### src/rtl/operand_stream_buffer.sv
`default_nettype none
// ============================================================================
// Module   : operand_stream_buffer
// Brief    : Buffers W and X from a serial element stream and replays them as
//            outer-product beats (W column k, X row k) to a DIM_MAX-lane MAC.
// Revision : 1.0 - initial release
// ============================================================================
module operand_stream_buffer #(
    parameter int DATA_W  = 4,
    parameter int DIM_MAX = 3,
    parameter int DIM_BW  = $clog2(DIM_MAX + 1)
) (
    input  logic                      clk,
    input  logic                      rst_n,
    input  logic                      cfg_start,
    input  logic [DIM_BW-1:0]         cfg_rows_w,
    input  logic [DIM_BW-1:0]         cfg_cols_w,
    input  logic [DIM_BW-1:0]         cfg_rows_x,
    input  logic [DIM_BW-1:0]         cfg_cols_x,
    input  logic                      in_valid,
    output logic                      in_ready,
    input  logic [DATA_W-1:0]         in_data,
    output logic                      out_valid,
    input  logic                      out_ready,
    output logic [DIM_MAX*DATA_W-1:0] out_w,
    output logic [DIM_MAX*DATA_W-1:0] out_x,
    output logic                      out_last,
    output logic                      mac_clear,
    output logic                      busy,
    output logic                      done,
    output logic                      cfg_err
);

    localparam int                c_addr_w  = (DIM_MAX > 1) ? $clog2(DIM_MAX * DIM_MAX) : 1;
    localparam int                c_depth   = DIM_MAX * DIM_MAX;
    localparam logic [DIM_BW-1:0] c_dim_max = DIM_BW'(DIM_MAX);
    localparam logic [DIM_BW-1:0] c_one     = DIM_BW'(1);

    typedef enum logic [2:0] {
        S_IDLE   = 3'd0,
        S_LOAD_W = 3'd1,
        S_LOAD_X = 3'd2,
        S_CLR    = 3'd3,
        S_STREAM = 3'd4
    } state_t;

    state_t              r_state, w_state_nxt;
    logic [DIM_BW-1:0]   r_row, w_row_nxt;
    logic [DIM_BW-1:0]   r_col, w_col_nxt;
    logic [DIM_BW-1:0]   r_k, w_k_nxt;
    logic [DIM_BW-1:0]   r_rows_w, w_rows_w_nxt;
    logic [DIM_BW-1:0]   r_cols_w, w_cols_w_nxt;
    logic [DIM_BW-1:0]   r_cols_x, w_cols_x_nxt;
    logic                r_cfg_err, w_cfg_err_nxt;
    logic                r_done, w_done_nxt;

    logic [DATA_W-1:0]   r_w_mem [c_depth];
    logic [DATA_W-1:0]   r_x_mem [c_depth];

    logic                w_cfg_bad;
    logic [DIM_BW-1:0]   w_row_lim;
    logic [DIM_BW-1:0]   w_col_lim;
    logic                w_row_last;
    logic                w_col_last;
    logic                w_k_last;
    logic                w_streaming;
    logic                w_wr_w;
    logic                w_wr_x;
    logic [c_addr_w-1:0] w_wr_addr;

    assign w_cfg_bad = (cfg_rows_w == '0) || (cfg_cols_w == '0) ||
                       (cfg_rows_x == '0) || (cfg_cols_x == '0) ||
                       (cfg_rows_w > c_dim_max) || (cfg_cols_w > c_dim_max) ||
                       (cfg_rows_x > c_dim_max) || (cfg_cols_x > c_dim_max) ||
                       (cfg_rows_x != cfg_cols_w);

    // X is cols_w x cols_x, so the load limits swap between the two phases
    assign w_row_lim  = (r_state == S_LOAD_W) ? r_rows_w : r_cols_w;
    assign w_col_lim  = (r_state == S_LOAD_W) ? r_cols_w : r_cols_x;
    assign w_row_last = (r_row == w_row_lim - c_one);
    assign w_col_last = (r_col == w_col_lim - c_one);
    assign w_k_last   = (r_k == r_cols_w - c_one);

    assign w_streaming = (r_state == S_STREAM);
    assign in_ready    = (r_state == S_LOAD_W) || (r_state == S_LOAD_X);
    assign out_valid   = w_streaming;
    assign out_last    = w_streaming && w_k_last;
    assign mac_clear   = (r_state == S_CLR);
    assign busy        = (r_state != S_IDLE);
    assign done        = r_done;
    assign cfg_err     = r_cfg_err;

    assign w_wr_w    = (r_state == S_LOAD_W) && in_valid;
    assign w_wr_x    = (r_state == S_LOAD_X) && in_valid;
    assign w_wr_addr = c_addr_w'(r_row) * c_addr_w'(DIM_MAX) + c_addr_w'(r_col);

    always_comb begin
        w_state_nxt   = r_state;
        w_row_nxt     = r_row;
        w_col_nxt     = r_col;
        w_k_nxt       = r_k;
        w_rows_w_nxt  = r_rows_w;
        w_cols_w_nxt  = r_cols_w;
        w_cols_x_nxt  = r_cols_x;
        w_cfg_err_nxt = r_cfg_err;
        w_done_nxt    = 1'b0;
        case (r_state)
            S_IDLE: begin
                if (cfg_start) begin
                    if (w_cfg_bad) begin
                        w_cfg_err_nxt = 1'b1;
                    end else begin
                        w_cfg_err_nxt = 1'b0;
                        w_rows_w_nxt  = cfg_rows_w;
                        w_cols_w_nxt  = cfg_cols_w;
                        w_cols_x_nxt  = cfg_cols_x;
                        w_row_nxt     = '0;
                        w_col_nxt     = '0;
                        w_state_nxt   = S_LOAD_W;
                    end
                end
            end
            S_LOAD_W, S_LOAD_X: begin
                if (in_valid) begin
                    if (w_col_last) begin
                        w_col_nxt = '0;
                        if (w_row_last) begin
                            w_row_nxt   = '0;
                            w_state_nxt = (r_state == S_LOAD_W) ? S_LOAD_X : S_CLR;
                        end else begin
                            w_row_nxt = r_row + c_one;
                        end
                    end else begin
                        w_col_nxt = r_col + c_one;
                    end
                end
            end
            S_CLR: begin
                w_k_nxt     = '0;
                w_state_nxt = S_STREAM;
            end
            S_STREAM: begin
                if (out_ready) begin
                    if (w_k_last) begin
                        w_k_nxt     = '0;
                        w_done_nxt  = 1'b1;
                        w_state_nxt = S_IDLE;
                    end else begin
                        w_k_nxt = r_k + c_one;
                    end
                end
            end
            default: w_state_nxt = S_IDLE;
        endcase
    end

    always_ff @(posedge clk or negedge rst_n) begin
        if (!rst_n) begin
            r_state   <= S_IDLE;
            r_row     <= '0;
            r_col     <= '0;
            r_k       <= '0;
            r_rows_w  <= '0;
            r_cols_w  <= '0;
            r_cols_x  <= '0;
            r_cfg_err <= 1'b0;
            r_done    <= 1'b0;
        end else begin
            r_state   <= w_state_nxt;
            r_row     <= w_row_nxt;
            r_col     <= w_col_nxt;
            r_k       <= w_k_nxt;
            r_rows_w  <= w_rows_w_nxt;
            r_cols_w  <= w_cols_w_nxt;
            r_cols_x  <= w_cols_x_nxt;
            r_cfg_err <= w_cfg_err_nxt;
            r_done    <= w_done_nxt;
        end
    end

    // Operand storage carries no reset; lanes are gated so stale data never escapes
    always_ff @(posedge clk) begin
        if (w_wr_w) begin
            r_w_mem[w_wr_addr] <= in_data;
        end
        if (w_wr_x) begin
            r_x_mem[w_wr_addr] <= in_data;
        end
    end

    for (genvar i = 0; i < DIM_MAX; i++) begin : g_lane
        localparam logic [c_addr_w-1:0] c_lane     = c_addr_w'(i);
        localparam logic [DIM_BW-1:0]   c_lane_dim = DIM_BW'(i);
        logic                w_w_en;
        logic                w_x_en;
        logic [c_addr_w-1:0] w_w_addr;
        logic [c_addr_w-1:0] w_x_addr;

        assign w_w_en   = w_streaming && (c_lane_dim < r_rows_w);
        assign w_x_en   = w_streaming && (c_lane_dim < r_cols_x);
        assign w_w_addr = w_w_en ? (c_lane * c_addr_w'(DIM_MAX) + c_addr_w'(r_k)) : '0;
        assign w_x_addr = w_x_en ? (c_addr_w'(r_k) * c_addr_w'(DIM_MAX) + c_lane) : '0;
        assign out_w[i*DATA_W +: DATA_W] = w_w_en ? r_w_mem[w_w_addr] : '0;
        assign out_x[i*DATA_W +: DATA_W] = w_x_en ? r_x_mem[w_x_addr] : '0;
    end

endmodule
`default_nettype wire
### config.mk
export PLATFORM = asap7
export DESIGN_NAME = operand_stream_buffer
export DESIGN_NICKNAME = d
export VERILOG_FILES = /design/src/rtl/operand_stream_buffer.sv
export SDC_FILE = /design/constraint.sdc
export NUM_CORES = 1
export LEC_CHECK = 0
export ABC_AREA = 0
export BUFFER_PORTS_ARGS = -buffer_cell BUFx2_ASAP7_75t_R
export CORE_UTILIZATION = 50
export CORNER = BC
export DETAILED_ROUTE_END_ITERATION = 16
export GPL_ROUTABILITY_DRIVEN = 1
export PLACE_DENSITY_LB_ADDON = 0.08
export SYNTH_ARGS = -nofsm -noshare
export SYNTH_HDL_FRONTEND = slang
export SYNTH_SLANG_ARGS = --single-unit
export TNS_END_PERCENT = 10
### constraint.sdc
# times in ps, capacitances in fF
create_clock -name clk -period 380 [get_ports clk]
set_input_delay 19 -clock clk [delete_from_list [all_inputs] [get_ports clk]]
set_output_delay 19 -clock clk [all_outputs]
set_load 2 [all_outputs]
### Word level (Yosys, flattened, before mapping)

Memory sizes are Yosys's and may differ from the RTL's.
Cells that the tools add are included.

* register bits: 17
* bits in writable memories: 72
* input port bits: 17
* memories: 2

* add/sub/neg operators: 11
* $mul: 2
* magnitude comparators: 6
* equality and inequality tests: 15
* multiplexer cells: 43
* bitwise operators: 1
* reductions and logical operators: 29

Memories
* r_w_mem: depth 9, width 4, read ports 3, clocked after Yosys merged registers in 0, wr ports 1, line 57 `logic [DATA_W-1:0] r_w_mem [c_depth];`
* r_x_mem: depth 9, width 4, read ports 3, clocked after Yosys merged registers in 0, wr ports 1, line 58 `logic [DATA_W-1:0] r_x_mem [c_depth];`

Operators with widths (count)
* two-way mux 4 bit: 10
* two-way mux 2 bit: 12
* two-way mux 3 bit: 8
* != test 2 bit, second input constant: 7
* one-hot mux 2 bit (2 select lines): 3
* one-hot mux 3 bit (4 select lines): 1
* logical AND 1 bit: 9
* two-way mux 1 bit: 9
* zero test 2 bit: 4
* less-than comparator 1 x 2 -> 1 bit, first input constant: 4
* multiplier 2 x 2 -> 4 bit, second input constant: 2
* AND reduction 7 bit: 1
* adder 2 x 1 -> 2 bit, second input constant: 3
* equality test 2 bit: 3
* equality test 3 x 2 -> 1 bit, second input constant: 2
* subtractor 2 x 1 -> 2 bit, second input constant: 3
* logical OR 1 bit: 5
* AND reduction 5 bit: 1
* adder 3 x 2 -> 4 bit, first input constant: 1
* adder 4 x 1 -> 4 bit, second input constant: 1
* adder 4 x 2 -> 4 bit: 1
* adder 4 x 2 -> 4 bit, second input constant: 1
* less-than comparator 2 bit, first input constant: 2
* AND reduction 2 bit: 2
* 11 further kinds: 12

### Longest topological paths before layout

Gate-level depths: netlist of the first run.

* depth in word-level cells: 8
* gate-level depth with buffers: 9
* mapped depth without buffers: 8

### Worst setup path before layout of the first run

No wires, ideal clock.

* kind: reg2out
* start point: register r_state[1]
* end point: output port out_w[4]
* data arrival time: 197.0 ps
* required time: 361.0 ps
* path slack: 164.0 ps
* cell stages (with the launch flop): 10
* path buffers: 1
* path through: DFFASRHQNx1 -> BUFx6f -> AND2x4 -> NAND2x2 -> INVx6 -> NAND2x2 -> AOI21x1 -> OA211x2 -> OA21x2 -> OA21x2

* longest elaborated chain between the ends: 5

Ends and longest elaborated chain
* start, declared: line 47 `state_t r_state, w_state_nxt;`
* start signal, assigned: line 169 `r_state <= w_state_nxt;`
* equality test 3 bit (*): line 84 `assign w_streaming = (r_state == S_STREAM);`
* via out_valid: line 23 `output logic out_valid,`
* logical AND 1 bit (*): line 199 `assign w_w_en = w_streaming && (c_lane_dim < r_rows_w);`
* two-way mux 3 bit: line 201 `assign w_w_addr = w_w_en ? (c_lane * c_addr_w'(DIM_MAX) + c_addr_w'(r_k)) : '0;`
* memory (9 x 4 bit)
* two-way mux 4 bit (*): line 203 `assign out_w[i*DATA_W +: DATA_W] = w_w_en ? r_w_mem[w_w_addr] : '0;`
* end, declared: line 25 `output logic [DIM_MAX*DATA_W-1:0] out_w,`

The timed path passes the listed nets; every way through them passes the cells marked *.

### Final worst setup path of the first run

* start point: register r_k[0]
* end point: output port out_w[7]

* longest elaborated chain between the ends: 4

Ends and longest elaborated chain
* start, declared: line 50 `logic [DIM_BW-1:0] r_k, w_k_nxt;`
* start signal, assigned: line 172 `r_k <= w_k_nxt;`
* adder 2 x 2 -> 3 bit: line 201
* two-way mux 3 bit: line 201
* memory (9 x 4 bit)
* two-way mux 4 bit: line 203

Every way passes these cells.

==> impl_metrics.xml, run 1 <==
<?xml version="1.0" encoding="UTF-8"?>
<metrics>
  <group name="floorplan">
    <metric name="rows" unit="">44</metric>
    <metric name="boundaryPins" unit="">48</metric>
    <metric name="die_outline_area" unit="µm²">195</metric>
    <metric name="design.core.area" unit="µm²">142</metric>
    <metric name="dieWidth" unit="µm">14.0</metric>
    <metric name="floorplan.initialDensity" unit="%">50.6</metric>
    <metric name="die_h" unit="µm">14.0</metric>
  </group>
  <group name="yosys">
    <metric name="synth_comb_area_leader" unit="">compound AO/OA/AOI/OAI gates</metric>
    <metric name="fraction_of_the_yosys_area_taken_by_sequential_cells" unit="%">38.3</metric>
    <metric name="post_synth_instance_area" unit="µm²">71.7</metric>
    <metric name="post_synth_num_cell_types" unit="">42</metric>
    <metric name="ys_flop_type" unit="">DFFHQNx1_ASAP7_75t_R</metric>
    <metric name="synth_simple_gate_area_share" unit="%">25.5</metric>
    <metric name="synth_async_sr_flop_share" unit="%">19.1</metric>
    <metric name="synth_fa_ha_area_share" unit="%">0</metric>
    <metric name="synthCells" unit="">571</metric>
    <metric name="synthesis.area_per_instance" unit="µm²">0.126</metric>
    <metric name="synthesis.yosys.warnings" unit="">1</metric>
    <metric name="synth_compound_gate_area_share" unit="%">27.4</metric>
    <metric name="postSynthRegisterBits" unit="">89</metric>
    <metric name="synth_xor_xnor_area_share" unit="%">1.12</metric>
  </group>
  <group name="critical_path">
    <metric name="critical_path.startpoint_type" unit="">flop</metric>
    <metric name="critPathCaptureType" unit="">primary output</metric>
    <metric name="worst_path_maximum_fanout" unit="">41</metric>
    <metric name="worst_r2r_path_depth" unit="">7</metric>
    <metric name="required_worst_endpoint" unit="ps">361</metric>
    <metric name="timing.critical_path.arrival" unit="ps">307</metric>
    <metric name="timing_worst_setup_path_type" unit="">flop to primary output</metric>
  </group>
  <group name="cells_and_area">
    <metric name="n_antenna_cell" unit="">0</metric>
    <metric name="final_nets" unit="">644</metric>
    <metric name="final_cells" unit="">719</metric>
    <metric name="filler_cell_count" unit="">769</metric>
    <metric name="post_route_cells_drive_above_1_share" unit="%">34.5</metric>
    <metric name="multi_input_area" unit="µm²">38.7</metric>
    <metric name="area.sequential" unit="µm²">27.4</metric>
    <metric name="layout.core_utilization" unit="%">55.7</metric>
    <metric name="syn_to_final_growth" unit="%">10.1</metric>
  </group>
  <group name="timing">
    <metric name="drv_slew" unit="">0</metric>
    <metric name="fin_skew" unit="ps">3.04</metric>
    <metric name="final.period_utilization" unit="%">85.7</metric>
    <metric name="max_transition_margin" unit="%">65.1</metric>
    <metric name="achievable-frequency" unit="MHz">3070</metric>
    <metric name="final-setup-viol-count" unit="">0</metric>
    <metric name="report.final.hold_viol_count" unit="">0</metric>
    <metric name="layout_min_cycle_time" unit="ps">326</metric>
    <metric name="hold_slack" unit="ps">4.44</metric>
    <metric name="rsz0062_at_grt" unit="">no</metric>
    <metric name="final.setup.tns" unit="ps">0</metric>
    <metric name="worst-slew-pin-transition" unit="ps">112</metric>
  </group>
  <group name="global_routing">
    <metric name="grt_overflow_total" unit="">0</metric>
    <metric name="use_m3" unit="%">17.5</metric>
    <metric name="global_route.usage.total" unit="%">8.90</metric>
    <metric name="top_usage_layer" unit="">M2</metric>
    <metric name="vias_in_the_first_global_route" unit="">4563</metric>
    <metric name="globalRoutem4Util" unit="%">1.92</metric>
    <metric name="largest_net_degree_at_the_start_of_global_routing" unit="">42</metric>
    <metric name="grt_util_m2" unit="%">21.1</metric>
    <metric name="grt_pass1_wl" unit="µm">2230</metric>
  </group>
  <group name="route">
    <metric name="detail_route.wl_per_cell" unit="µm">1.96</metric>
    <metric name="drtAntennaViolNets" unit="">0</metric>
    <metric name="via_count" unit="">5124</metric>
    <metric name="detail_route.first_pass.iterations" unit="">2</metric>
    <metric name="via_per_inst" unit="">7.13</metric>
    <metric name="remaining_drc_errors" unit="">0</metric>
    <metric name="first_iter_violations" unit="">98</metric>
    <metric name="routed_wirelength" unit="µm">1410</metric>
  </group>
  <group name="min_path">
    <metric name="whs_path_depth" unit="">3</metric>
    <metric name="holdCritPathClass" unit="">input pin to flop</metric>
  </group>
  <group name="placed_design">
    <metric name="dp_hpwl" unit="µm">993</metric>
    <metric name="finalWeightedCongestion" unit="">0.546</metric>
    <metric name="post-place-cells" unit="">687</metric>
    <metric name="count_of_port_buffers_added_during_placement" unit="">47</metric>
  </group>
  <group name="clock_network">
    <metric name="insertion_delay" unit="ps">49</metric>
    <metric name="postCtsSetupBuffers" unit="">0</metric>
    <metric name="ctsHtreeMaxLevel" unit="">3</metric>
    <metric name="clk_transition_reported_paths" unit="ps">19</metric>
    <metric name="cts_inserted_buffers" unit="">9</metric>
    <metric name="ctsResizeCount" unit="">0</metric>
    <metric name="cts.root.buffer_cell" unit="">BUFx4_ASAP7_75t_R</metric>
    <metric name="clock_tree.buffer_depth" unit="">2</metric>
    <metric name="cts_tree" unit="">built</metric>
    <metric name="cts_num_sinks" unit="">89</metric>
  </group>
  <group name="outcome">
    <metric name="outcome" unit="">finished clean</metric>
  </group>
  <group name="power_and_ir_drop">
    <metric name="power_after_layout" unit="µW">2000</metric>
    <metric name="max-vdd-ir-drop" unit="mV">5.49</metric>
    <metric name="p_leak" unit="µW">0.0481</metric>
    <metric name="power_density" unit="mW/mm²">25300</metric>
  </group>
  <group name="flow_run">
    <metric name="max-cap-violations" unit="">0</metric>
  </group>
</metrics>
area by class of cell:
type | count | share of cell area, %
sequential | 89 | 34.8
timing repair buffer | 66 | 6.13
inverter | 55 | 3.25
tie | 17 | 0.942
tap | 88 | 3.25
clock buffer | 15 | 2.64
multi-input combinational | 389 | 49.0
state kept, by name, indices dropped and copies added, names as in the netlist:
| name | flops |
|---|---|
| r_x_mem | 36 |
| r_cols_w | 2 |
| r_cols_x | 2 |
| done | 1 |
| r_rows_w | 2 |
| r_row | 2 |
| cfg_err | 1 |
| r_col | 2 |
| r_state | 3 |
| r_k | 2 |
| r_w_mem | 36 |
routing by layer:
layer | vias up | routed length (µm)
M7 | - | 0
M6 | 0 | 0
M5 | 0 | 34
M4 | 43 | 79
M3 | 228 | 685
M2 | 2842 | 612
M1 | 2011 | -
where the power goes:
part / internal, µW / switching (µW)
logic: 506 / 457
clock network: 140 / 119
registers: 608 / 170
total: 1250 / 746
final timing paths:
| kind | start | endpoint | slack (ps) |
|---|---|---|---|
| worst max-delay path | r_k[0]$_DFFE_PN0P_ | out_w[7] | 54 |
| worst min-delay path | in_valid | r_state[1]$_DFFE_PN0P_ | 4 |
| worst max register to register | r_k[0]$_DFFE_PN0P_ | r_state[0]$_DFFE_PN0P_ | 140 |
| worst min register to register | r_x_mem[5][2]$_DFFE_PP_ | r_x_mem[5][2]$_DFFE_PP_ | 46 |
| max in group asynchronous | rst_n | r_row[1]$_DFFE_PN0P_ | 357 |
| min in group asynchronous | rst_n | cfg_err$_DFFE_PN0P_ | 7 |
cells by family after synthesis:
group,after synthesis
AOI/OAI and AO/OA,186
and+or+nand+nor,198
other,1
buffers and inverters,92
xor gates and xnor gates,5
DFF,89
metrics by stage:
step	setup slack [ps]	instance area, µm²
4_1_cts	58.8	78.9
3_3_place_gp	120	75.6
2_1_floorplan	164	72.4
5_1_grt	43.0	78.9
6_report	54.2	78.9
3_5_place_dp	113	75.6
layout by cell type, fill, tap and decap left out, types with 2 or more instances in the layout:
| cell type | synthesis | routed |
|---|---|---|
| DFFHQNx1_ASAP7_75t_R | 72 | 72 |
| AO21x1_ASAP7_75t_R | 71 | 71 |
| BUFx2_ASAP7_75t_R | 32 | 66 |
| NOR2x1_ASAP7_75t_R | 65 | 65 |
| NAND2x1_ASAP7_75t_R | 57 | 57 |
| INVx1_ASAP7_75t_R | 50 | 50 |
| OA21x2_ASAP7_75t_R | 49 | 49 |
| OA211x2_ASAP7_75t_R | 35 | 35 |
| AND2x2_ASAP7_75t_R | 26 | 26 |
| AND3x1_ASAP7_75t_R | 19 | 19 |
| DFFASRHQNx1_ASAP7_75t_R | 17 | 17 |
| TIEHIx1_ASAP7_75t_R | 1 | 17 |
| BUFx4_ASAP7_75t_R | 0 | 9 |
| OAI22x1_ASAP7_75t_R | 8 | 8 |
| AOI21x1_ASAP7_75t_R | 7 | 7 |
| OR2x2_ASAP7_75t_R | 6 | 6 |
| AND4x1_ASAP7_75t_R | 6 | 6 |
| AOI211x1_ASAP7_75t_R | 4 | 4 |
| NAND3x1_ASAP7_75t_R | 4 | 4 |
| NAND2x2_ASAP7_75t_R | 3 | 3 |
| INVx2_ASAP7_75t_R | 3 | 3 |
| AO21x2_ASAP7_75t_R | 3 | 3 |
| NOR3x1_ASAP7_75t_R | 3 | 3 |
| XNOR2x2_ASAP7_75t_R | 3 | 3 |
| XOR2x2_ASAP7_75t_R | 2 | 2 |
| AND3x2_ASAP7_75t_R | 2 | 2 |
| OR3x1_ASAP7_75t_R | 2 | 2 |
| OR4x1_ASAP7_75t_R | 2 | 2 |
| OAI21x1_ASAP7_75t_R | 2 | 2 |
| AO221x1_ASAP7_75t_R | 2 | 2 |
| BUFx12_ASAP7_75t_R | 0 | 2 |
| BUFx3_ASAP7_75t_R | 1 | 2 |
worst max-delay path: stages, from the launching register on:
cell                     delay, ps
DFFASRHQNx1_ASAP7_75t_R         69
BUFx3_ASAP7_75t_R               42
NAND2x2_ASAP7_75t_R             49
NAND2x1_ASAP7_75t_R             10
OA211x2_ASAP7_75t_R             28
OA21x2_ASAP7_75t_R              17
OA21x2_ASAP7_75t_R              16
BUFx2_ASAP7_75t_R               15
synth_stat cells (3+ instances only):
| cell | number | area [µm²] |
|---|---|---|
| DFFHQNx1_ASAP7_75t_R | 72 | 21.0 |
| AO21x1_ASAP7_75t_R | 71 | 6.21 |
| NOR2x1_ASAP7_75t_R | 65 | 5.69 |
| NAND2x1_ASAP7_75t_R | 57 | 4.99 |
| INVx1_ASAP7_75t_R | 50 | 2.19 |
| OA21x2_ASAP7_75t_R | 49 | 5.00 |
| OA211x2_ASAP7_75t_R | 35 | 4.08 |
| BUFx2_ASAP7_75t_R | 32 | 2.33 |
| AND2x2_ASAP7_75t_R | 26 | 2.27 |
| AND3x1_ASAP7_75t_R | 19 | 1.66 |
| DFFASRHQNx1_ASAP7_75t_R | 17 | 6.44 |
| OAI22x1_ASAP7_75t_R | 8 | 1.17 |
| AOI21x1_ASAP7_75t_R | 7 | 0.816 |
| AND4x1_ASAP7_75t_R | 6 | 0.612 |
| OR2x2_ASAP7_75t_R | 6 | 0.525 |
| AOI211x1_ASAP7_75t_R | 4 | 0.700 |
| NAND3x1_ASAP7_75t_R | 4 | 0.642 |
| AO21x2_ASAP7_75t_R | 3 | 0.306 |
| BUFx6f_ASAP7_75t_R | 3 | 0.437 |
| INVx2_ASAP7_75t_R | 3 | 0.175 |
| NAND2x2_ASAP7_75t_R | 3 | 0.437 |
| NOR3x1_ASAP7_75t_R | 3 | 0.481 |
| XNOR2x2_ASAP7_75t_R | 3 | 0.481 |
timing repair:
item	4_1_cts	5_1_grt
setup endpoints to repair	0	0
hold buffers	17	0
hold endpoints to repair	28	0
(Power assumes the default switching activity.)
==> inputs of run 2 (changes only) <==
==> constraint.sdc (replaced) <==
# times in ps, capacitances in fF
create_clock -name clk -period 305 [get_ports clk]
set_input_delay 15.25 -clock clk [delete_from_list [all_inputs] [get_ports clk]]
set_output_delay 15.25 -clock clk [all_outputs]
set_load 2 [all_outputs]
==> run 2 against run 1 <==
- power grew 22%
- non-clock buffer count grew 6
- worst hold slack got worse by 2.7 ps
- sequential share of layout area fell by 0.064 points
- register-to-register slack worse by 82 ps
- die area is the same
- clock skew up 0.25 ps
- count of clock-buffer cells in the layout shrank 3
- via count fell by 1.1%
- worst setup slack worse by 38 ps
- critical path depth decreased by 1
- final cell count rose by 0.97%
==> impl_metrics.xml, run 2 (same netlist as run 1, synthesis figures left out) <==
<?xml version="1.0" encoding="UTF-8"?>
<metrics>
  <group name="timing">
    <metric name="final.period_utilization" unit="%">94.6</metric>
    <metric name="report.final.hold_viol_count" unit="">0</metric>
    <metric name="max_transition_margin" unit="%">72.9</metric>
    <metric name="final-setup-viol-count" unit="">0</metric>
    <metric name="worst-slew-pin-transition" unit="ps">86.7</metric>
    <metric name="achievable-frequency" unit="MHz">3470</metric>
    <metric name="rsz0062_at_grt" unit="">no</metric>
    <metric name="fin_ws" unit="ps">16.4</metric>
    <metric name="layout_min_cycle_time" unit="ps">289</metric>
    <metric name="final.setup.tns" unit="ps">0</metric>
    <metric name="drv_slew" unit="">0</metric>
    <metric name="fin_skew" unit="ps">3.29</metric>
  </group>
  <group name="route">
    <metric name="via_per_inst" unit="">6.98</metric>
    <metric name="remaining_drc_errors" unit="">0</metric>
    <metric name="m2Wirelength" unit="µm">600</metric>
    <metric name="detail_route.first_pass.iterations" unit="">4</metric>
    <metric name="routed_wirelength" unit="µm">1400</metric>
    <metric name="via_count" unit="">5067</metric>
    <metric name="top_layer" unit="">M5</metric>
    <metric name="route.m4.wl" unit="µm">92</metric>
    <metric name="m3WireLength" unit="µm">673</metric>
    <metric name="detail_route.wl_per_cell" unit="µm">1.93</metric>
    <metric name="first_iter_violations" unit="">113</metric>
    <metric name="drtAntennaViolNets" unit="">0</metric>
  </group>
  <group name="floorplan">
    <metric name="boundaryPins" unit="">48</metric>
    <metric name="rows" unit="">44</metric>
    <metric name="die_outline_area" unit="µm²">195</metric>
    <metric name="design.core.area" unit="µm²">142</metric>
    <metric name="dieWidth" unit="µm">14.0</metric>
    <metric name="floorplan.initialDensity" unit="%">50.6</metric>
    <metric name="die_h" unit="µm">14.0</metric>
  </group>
  <group name="power_and_ir_drop">
    <metric name="max-vdd-ir-drop" unit="mV">6.00</metric>
    <metric name="clock_network_power_share" unit="%">11.0</metric>
    <metric name="power_density" unit="mW/mm²">31000</metric>
    <metric name="share_seq_of_total_power" unit="%">38.9</metric>
    <metric name="net-switching-power" unit="µW">937</metric>
    <metric name="switching_share" unit="%">38.3</metric>
    <metric name="power.combinational.fraction" unit="%">50.0</metric>
    <metric name="p_int" unit="µW">1510</metric>
    <metric name="p_leak" unit="µW">0.0481</metric>
  </group>
  <group name="placed_design">
    <metric name="post-place-cells" unit="">688</metric>
    <metric name="finalWeightedCongestion" unit="">0.546</metric>
    <metric name="placed_area" unit="µm²">75.7</metric>
    <metric name="detailedPlace.worstSlack" unit="ps">53.8</metric>
    <metric name="dp_hpwl" unit="µm">1000</metric>
    <metric name="count_of_port_buffers_added_during_placement" unit="">47</metric>
  </group>
  <group name="critical_path">
    <metric name="timing_worst_setup_path_type" unit="">flop to primary output</metric>
    <metric name="worst_path_maximum_fanout" unit="">12</metric>
    <metric name="cp_slowest_cell" unit="">DFFASRHQNx1_ASAP7_75t_R</metric>
    <metric name="critPathCaptureType" unit="">primary output</metric>
    <metric name="critical_path.startpoint_type" unit="">flop</metric>
    <metric name="required_worst_endpoint" unit="ps">290</metric>
    <metric name="cpPeakStageDelay" unit="ps">77</metric>
    <metric name="timing.critical_path.arrival" unit="ps">273</metric>
    <metric name="crit_top_cell" unit="">OA21x2_ASAP7_75t_R</metric>
    <metric name="critical_path.cell_chain" unit="">NAND2x2 -&gt; AOI21x1 -&gt; OA211x2 -&gt; OA21x2 -&gt; OA21x2 -&gt; BUFx2</metric>
  </group>
  <group name="cells_and_area">
    <metric name="most_common_cell_after_layout_fill_and_taps_aside" unit="">DFFHQNx1_ASAP7_75t_R</metric>
    <metric name="syn_to_final_growth" unit="%">10.3</metric>
    <metric name="layout.core_utilization" unit="%">55.8</metric>
    <metric name="biggestRegsByFlops" unit="">r_w_mem: 36 flops, r_x_mem: 36 flops, r_state: 3 flops</metric>
    <metric name="layout.cells.most_common_list" unit="">72 x DFFHQNx1_ASAP7_75t_R, 71 x AO21x1_ASAP7_75t_R, 66 x BUFx2_ASAP7_75t_R</metric>
    <metric name="final_cells" unit="">726</metric>
    <metric name="post_route_cells_drive_above_1_share" unit="%">35.4</metric>
    <metric name="final_nets" unit="">650</metric>
    <metric name="final_cell_area" unit="µm²">79.1</metric>
    <metric name="n_antenna_cell" unit="">0</metric>
  </group>
  <group name="clock_network">
    <metric name="cts.root.buffer_cell" unit="">BUFx4_ASAP7_75t_R</metric>
    <metric name="cts_tree" unit="">built</metric>
    <metric name="clk_transition_reported_paths" unit="ps">20</metric>
    <metric name="cts_num_sinks" unit="">89</metric>
    <metric name="ctsHtreeMaxLevel" unit="">3</metric>
    <metric name="insertion_delay" unit="ps">49</metric>
    <metric name="cts_inserted_buffers" unit="">9</metric>
    <metric name="clock_tree.buffer_depth" unit="">2</metric>
  </group>
  <group name="global_routing">
    <metric name="vias_in_the_first_global_route" unit="">4608</metric>
    <metric name="largest_net_degree_at_the_start_of_global_routing" unit="">41</metric>
    <metric name="global_route.usage.total" unit="%">8.96</metric>
    <metric name="grt_pass1_wl" unit="µm">2220</metric>
    <metric name="grt_overflow_total" unit="">0</metric>
  </group>
  <group name="outcome">
    <metric name="outcome" unit="">finished clean</metric>
  </group>
  <group name="min_path">
    <metric name="holdCritPathClass" unit="">input pin to flop</metric>
  </group>
  <group name="flow_run">
    <metric name="max-cap-violations" unit="">0</metric>
  </group>
</metrics>
run 2: cell count changes in the layout (fill, tap and decap cells not counted), sizes merged:
cell / change
BUF: +3
INV: +4
run 2: area by class of cell:
cell class,instances,area (µm²)
Clock inverter,4,0.292
Clock buffer,12,1.39
Tap cell,88,2.57
Multi-Input combinational cell,389,38.7
Timing Repair Buffer,72,5.34
Sequential cell,89,27.4
Fill cell,808,62.7
Tie cell,17,0.744
Inverter,55,2.57
run 2: critical path, delay by kind of cell (launching register included):
| family | cells | cell delay (ps) |
|---|---|---|
| buffers and inverters | 1 | 15 |
| flip-flops | 1 | 77 |
| AND/OR/NAND/NOR | 1 | 38 |
| AO/OA/AOI/OAI | 4 | 92 |
run 2: worst paths after layout:
| path | from | endpoint | slack (ps) | depth (start not counted) |
|---|---|---|---|---|
| hold / removal | in_data[2] | r_w_mem[7][2]$_DFFE_PP_ | 2 | 2 |
| hold reg to reg | r_x_mem[5][2]$_DFFE_PP_ | r_x_mem[5][2]$_DFFE_PP_ | 46 | 2 |
| setup / recovery | r_k[0]$_DFFE_PN0P_ | out_w[7] | 16 | 6 |
| min in group asynchronous | rst_n | cfg_err$_DFFE_PN0P_ | 5 | 4 |
| setup reg to reg | r_k[0]$_DFFE_PN0P_ | r_state[0]$_DFFE_PN0P_ | 58 | 7 |
| max in group asynchronous | rst_n | r_row[1]$_DFFE_PN0P_ | 286 | 4 |
run 2: power groups by stage:
stage	clock network (µW)	registers, µW	logic [µW]
after floorplan	0	923	1130
after global placement	0	986	1180
after detailed placement	0	988	1190
after CTS	272	959	1220
after global routing	285	966	1290
final	270	953	1230
run 2: layer usage:
metal / vias to the layer above / global-route usage (%)
M5: 0 / 2.90
M6: 0 / 0
M3: 228 / 17.6
M1: 2024 / -
M7: - / 0
M2: 2766 / 21.1
M4: 49 / 1.92
run 2: what timing repair did:
action,in CTS,in global routing
hold endpoints to repair,29,0
setup endpoints to repair,4,4
gates resized for setup,0,1
setup buffers,2,1
hold buffers,19,0
run 2: through the flow:
step	hold slack (ps)	power, µW
after global routing	0.476	2540
after floorplan	-1.65	2060
after global placement	23.1	2170
after detailed placement	23.6	2180
after CTS	0.904	2450
final	1.77	2450
==> inputs of run 3 (changes only) <==
--- a/config.mk
+++ b/config.mk
@@ -9,9 +9,11 @@
 export BUFFER_PORTS_ARGS = -buffer_cell BUFx2_ASAP7_75t_R
 export CORE_UTILIZATION = 50
 export CORNER = BC
+export CTS_BUF_LIST = BUFx16f_ASAP7_75t_R
 export DETAILED_ROUTE_END_ITERATION = 16
 export GPL_ROUTABILITY_DRIVEN = 1
 export PLACE_DENSITY_LB_ADDON = 0.08
+export SLEW_MARGIN = 25
 export SYNTH_ARGS = -nofsm -noshare
 export SYNTH_HDL_FRONTEND = slang
 export SYNTH_SLANG_ARGS = --single-unit
==> run 3 against run 2 <==
- combinational power hardly changed
- sequential share of layout area shrank 0.32 points
- critical path type unchanged
- first-iteration DRC count down 3.5%
- critical endpoint unchanged
- worst setup slack worse by 5.4 ps
- worst hold slack better by 2.3 ps
- fmax down 1.8%
- largest cell class unchanged
==> impl_metrics.xml, run 3 (same netlist as run 1, synthesis figures left out) <==
<?xml version="1.0" encoding="UTF-8"?>
<metrics>
  <group name="timing">
    <metric name="final.setup.tns" unit="ps">0</metric>
    <metric name="report.final.hold_viol_count" unit="">0</metric>
    <metric name="max_transition_margin" unit="%">71.4</metric>
    <metric name="final.period_utilization" unit="%">96.4</metric>
    <metric name="achievable-frequency" unit="MHz">3400</metric>
    <metric name="fin_skew" unit="ps">2.98</metric>
    <metric name="final-setup-viol-count" unit="">0</metric>
    <metric name="layout_min_cycle_time" unit="ps">294</metric>
    <metric name="rsz0062_at_grt" unit="">no</metric>
    <metric name="drv_slew" unit="">0</metric>
    <metric name="worst-slew-pin-transition" unit="ps">91.6</metric>
  </group>
  <group name="clock_network">
    <metric name="ctsResizeCount" unit="">0</metric>
    <metric name="insertion_delay" unit="ps">38</metric>
    <metric name="cts_num_sinks" unit="">89</metric>
    <metric name="clock_tree.buffer_depth" unit="">2</metric>
    <metric name="cts_inserted_buffers" unit="">9</metric>
    <metric name="ctsHtreeMaxLevel" unit="">3</metric>
    <metric name="clk_transition_reported_paths" unit="ps">10</metric>
    <metric name="cts.root.buffer_cell" unit="">BUFx16f_ASAP7_75t_R</metric>
    <metric name="cts_tree" unit="">built</metric>
  </group>
  <group name="cells_and_area">
    <metric name="n_antenna_cell" unit="">0</metric>
    <metric name="most_common_cell_after_layout_fill_and_taps_aside" unit="">DFFHQNx1_ASAP7_75t_R</metric>
    <metric name="post_route_cells_drive_above_1_share" unit="%">34.0</metric>
    <metric name="final_nets" unit="">638</metric>
    <metric name="biggestRegsByFlops" unit="">r_w_mem: 36 flops, r_x_mem: 36 flops, r_state: 3 flops</metric>
    <metric name="syn_to_final_growth" unit="%">11.3</metric>
    <metric name="layout.cells.most_common_list" unit="">72 x DFFHQNx1_ASAP7_75t_R, 71 x AO21x1_ASAP7_75t_R, 65 x NOR2x1_ASAP7_75t_R</metric>
  </group>
  <group name="critical_path">
    <metric name="required_worst_endpoint" unit="ps">290</metric>
    <metric name="critical_path.cell_chain" unit="">AND2x4 -&gt; NAND2x2 -&gt; INVx6 -&gt; NAND2x2 -&gt; AOI21x1 -&gt; OA211x2 -&gt; OA21x2 -&gt; OA21x2 -&gt; BUFx2</metric>
    <metric name="cpPeakStageDelay" unit="ps">65</metric>
    <metric name="timing.critical_path.arrival" unit="ps">279</metric>
    <metric name="timing.critical_path.max_delay_family" unit="">compound AO/OA/AOI/OAI gates</metric>
    <metric name="critical_path.startpoint_type" unit="">flop</metric>
    <metric name="timing_worst_setup_path_type" unit="">flop to primary output</metric>
    <metric name="worst_path_maximum_fanout" unit="">9</metric>
    <metric name="critPathCaptureType" unit="">primary output</metric>
    <metric name="worstPathBufferInverterCount" unit="">2</metric>
    <metric name="cp_slowest_cell" unit="">DFFASRHQNx1_ASAP7_75t_R</metric>
  </group>
  <group name="power_and_ir_drop">
    <metric name="power.combinational.fraction" unit="%">45.7</metric>
    <metric name="power_density" unit="mW/mm²">33100</metric>
    <metric name="switching_share" unit="%">36.5</metric>
    <metric name="power_after_layout" unit="µW">2640</metric>
    <metric name="max-vdd-ir-drop" unit="mV">7.06</metric>
    <metric name="p_int" unit="µW">1680</metric>
    <metric name="p_leak" unit="µW">0.0494</metric>
    <metric name="net-switching-power" unit="µW">964</metric>
    <metric name="clock_network_power_share" unit="%">17.5</metric>
    <metric name="share_seq_of_total_power" unit="%">36.8</metric>
  </group>
  <group name="global_routing">
    <metric name="largest_net_degree_at_the_start_of_global_routing" unit="">41</metric>
    <metric name="vias_in_the_first_global_route" unit="">4588</metric>
    <metric name="grt_overflow_total" unit="">0</metric>
    <metric name="grt_pass1_wl" unit="µm">2200</metric>
    <metric name="global_route.usage.total" unit="%">8.90</metric>
  </group>
  <group name="floorplan">
    <metric name="floorplan.initialDensity" unit="%">50.6</metric>
    <metric name="design.core.area" unit="µm²">142</metric>
    <metric name="dieWidth" unit="µm">14.0</metric>
    <metric name="die_h" unit="µm">14.0</metric>
    <metric name="rows" unit="">44</metric>
    <metric name="boundaryPins" unit="">48</metric>
    <metric name="die_outline_area" unit="µm²">195</metric>
  </group>
  <group name="route">
    <metric name="route.m4.wl" unit="µm">87</metric>
    <metric name="top_layer" unit="">M5</metric>
    <metric name="routed_wirelength" unit="µm">1400</metric>
    <metric name="m3WireLength" unit="µm">668</metric>
    <metric name="detail_route.first_pass.iterations" unit="">4</metric>
    <metric name="via_count" unit="">4977</metric>
    <metric name="detail_route.wl_per_cell" unit="µm">1.96</metric>
    <metric name="remaining_drc_errors" unit="">0</metric>
    <metric name="first_iter_violations" unit="">109</metric>
    <metric name="drtAntennaViolNets" unit="">0</metric>
    <metric name="via_per_inst" unit="">6.97</metric>
    <metric name="m2Wirelength" unit="µm">604</metric>
  </group>
  <group name="placed_design">
    <metric name="dp_hpwl" unit="µm">1000</metric>
    <metric name="count_of_port_buffers_added_during_placement" unit="">47</metric>
    <metric name="finalWeightedCongestion" unit="">0.546</metric>
  </group>
  <group name="outcome">
    <metric name="outcome" unit="">finished clean</metric>
  </group>
  <group name="min_path">
    <metric name="holdCritPathClass" unit="">input pin to flop</metric>
  </group>
  <group name="flow_run">
    <metric name="max-cap-violations" unit="">0</metric>
  </group>
</metrics>
[run 3: cell types whose count changed in the layout (fill, tap and decap cells not counted)]
cell	previous run	this run
BUFx16f_ASAP7_75t_R	0	9
BUFx4_ASAP7_75t_R	9	0
BUFx3_ASAP7_75t_R	6	5
BUFx4f_ASAP7_75t_R	2	0
BUFx12_ASAP7_75t_R	1	0
INVx2_ASAP7_75t_R	3	6
BUFx2_ASAP7_75t_R	66	55
NAND2x2_ASAP7_75t_R	4	3
NAND2x1_ASAP7_75t_R	56	57
[run 3: worst min-delay path, cell delays in order]
cell	delay [ps]
BUFx2_ASAP7_75t_R	11
AO21x1_ASAP7_75t_R	14
AND2x2_ASAP7_75t_R	13
[run 3: power by group through the flow]
stage                     logic (µW)  registers (µW)  clock network, µW
after floorplan                 1130             923                  0
after global placement          1180             986                  0
after detailed placement        1190             988                  0
after CTS                       1200             977                467
after global routing            1270             985                480
final                           1210             972                462
[run 3: layout make-up]
type | instances | area (µm²)
Clock buffer | 9 | 2.89
Clock inverter | 7 | 0.467
Fill cell | 795 | 62.0
Inverter | 55 | 2.57
Multi-Input combinational cell | 389 | 38.7
Sequential cell | 89 | 27.4
Tap cell | 88 | 2.57
Tie cell | 17 | 0.744
Timing Repair Buffer | 60 | 4.45
[run 3: final timing paths]
path	from	endpoint	slack [ps]	depth (start not counted)
worst min-delay path	cfg_start	cfg_err$_DFFE_PN0P_	4	3
worst min register to register	r_x_mem[5][1]$_DFFE_PP_	r_x_mem[5][1]$_DFFE_PP_	46	2
worst max register to register	r_k[0]$_DFFE_PN0P_	r_state[0]$_DFFE_PN0P_	62	7
max in group asynchronous	rst_n	r_row[1]$_DFFE_PN0P_	282	3
worst max-delay path	r_state[0]$_DFFE_PN0P_	out_w[7]	11	9
min in group asynchronous	rst_n	r_state[2]$_DFFE_PN0P_	7	3
[run 3: routing by layer]
metal | vias up | GRT usage (%)
M6 | 0 | 0
M5 | 0 | 2.96
M7 | - | 0
M3 | 197 | 17.6
M2 | 2739 | 20.9
M4 | 41 | 1.82
M1 | 2000 | -
[run 3: repair_timing]
item                                   4_1_cts  5_1_grt
setup buffers                                0        2
hold buffers                                 8        0
endpoints found under the hold margin       23        0
setup endpoints to repair                    0        2
[run 3: per-stage QoR]
stage | setup slack [ps] | util, % | hold WS [ps] | std cells | instance area [µm²]
global route | 2.96 | 56.3 | 3.64 | 714 | 79.8
floorplan | 91.4 | - | -1.65 | 587 | 72.4
global placement | 58.2 | 53.4 | 23.1 | 688 | 75.7
finish | 11.0 | 56.3 | 4.04 | 714 | 79.8
CTS | 10.7 | 56.2 | 3.22 | 712 | 79.6
detailed placement | 53.8 | 53.4 | 23.6 | 688 | 75.7
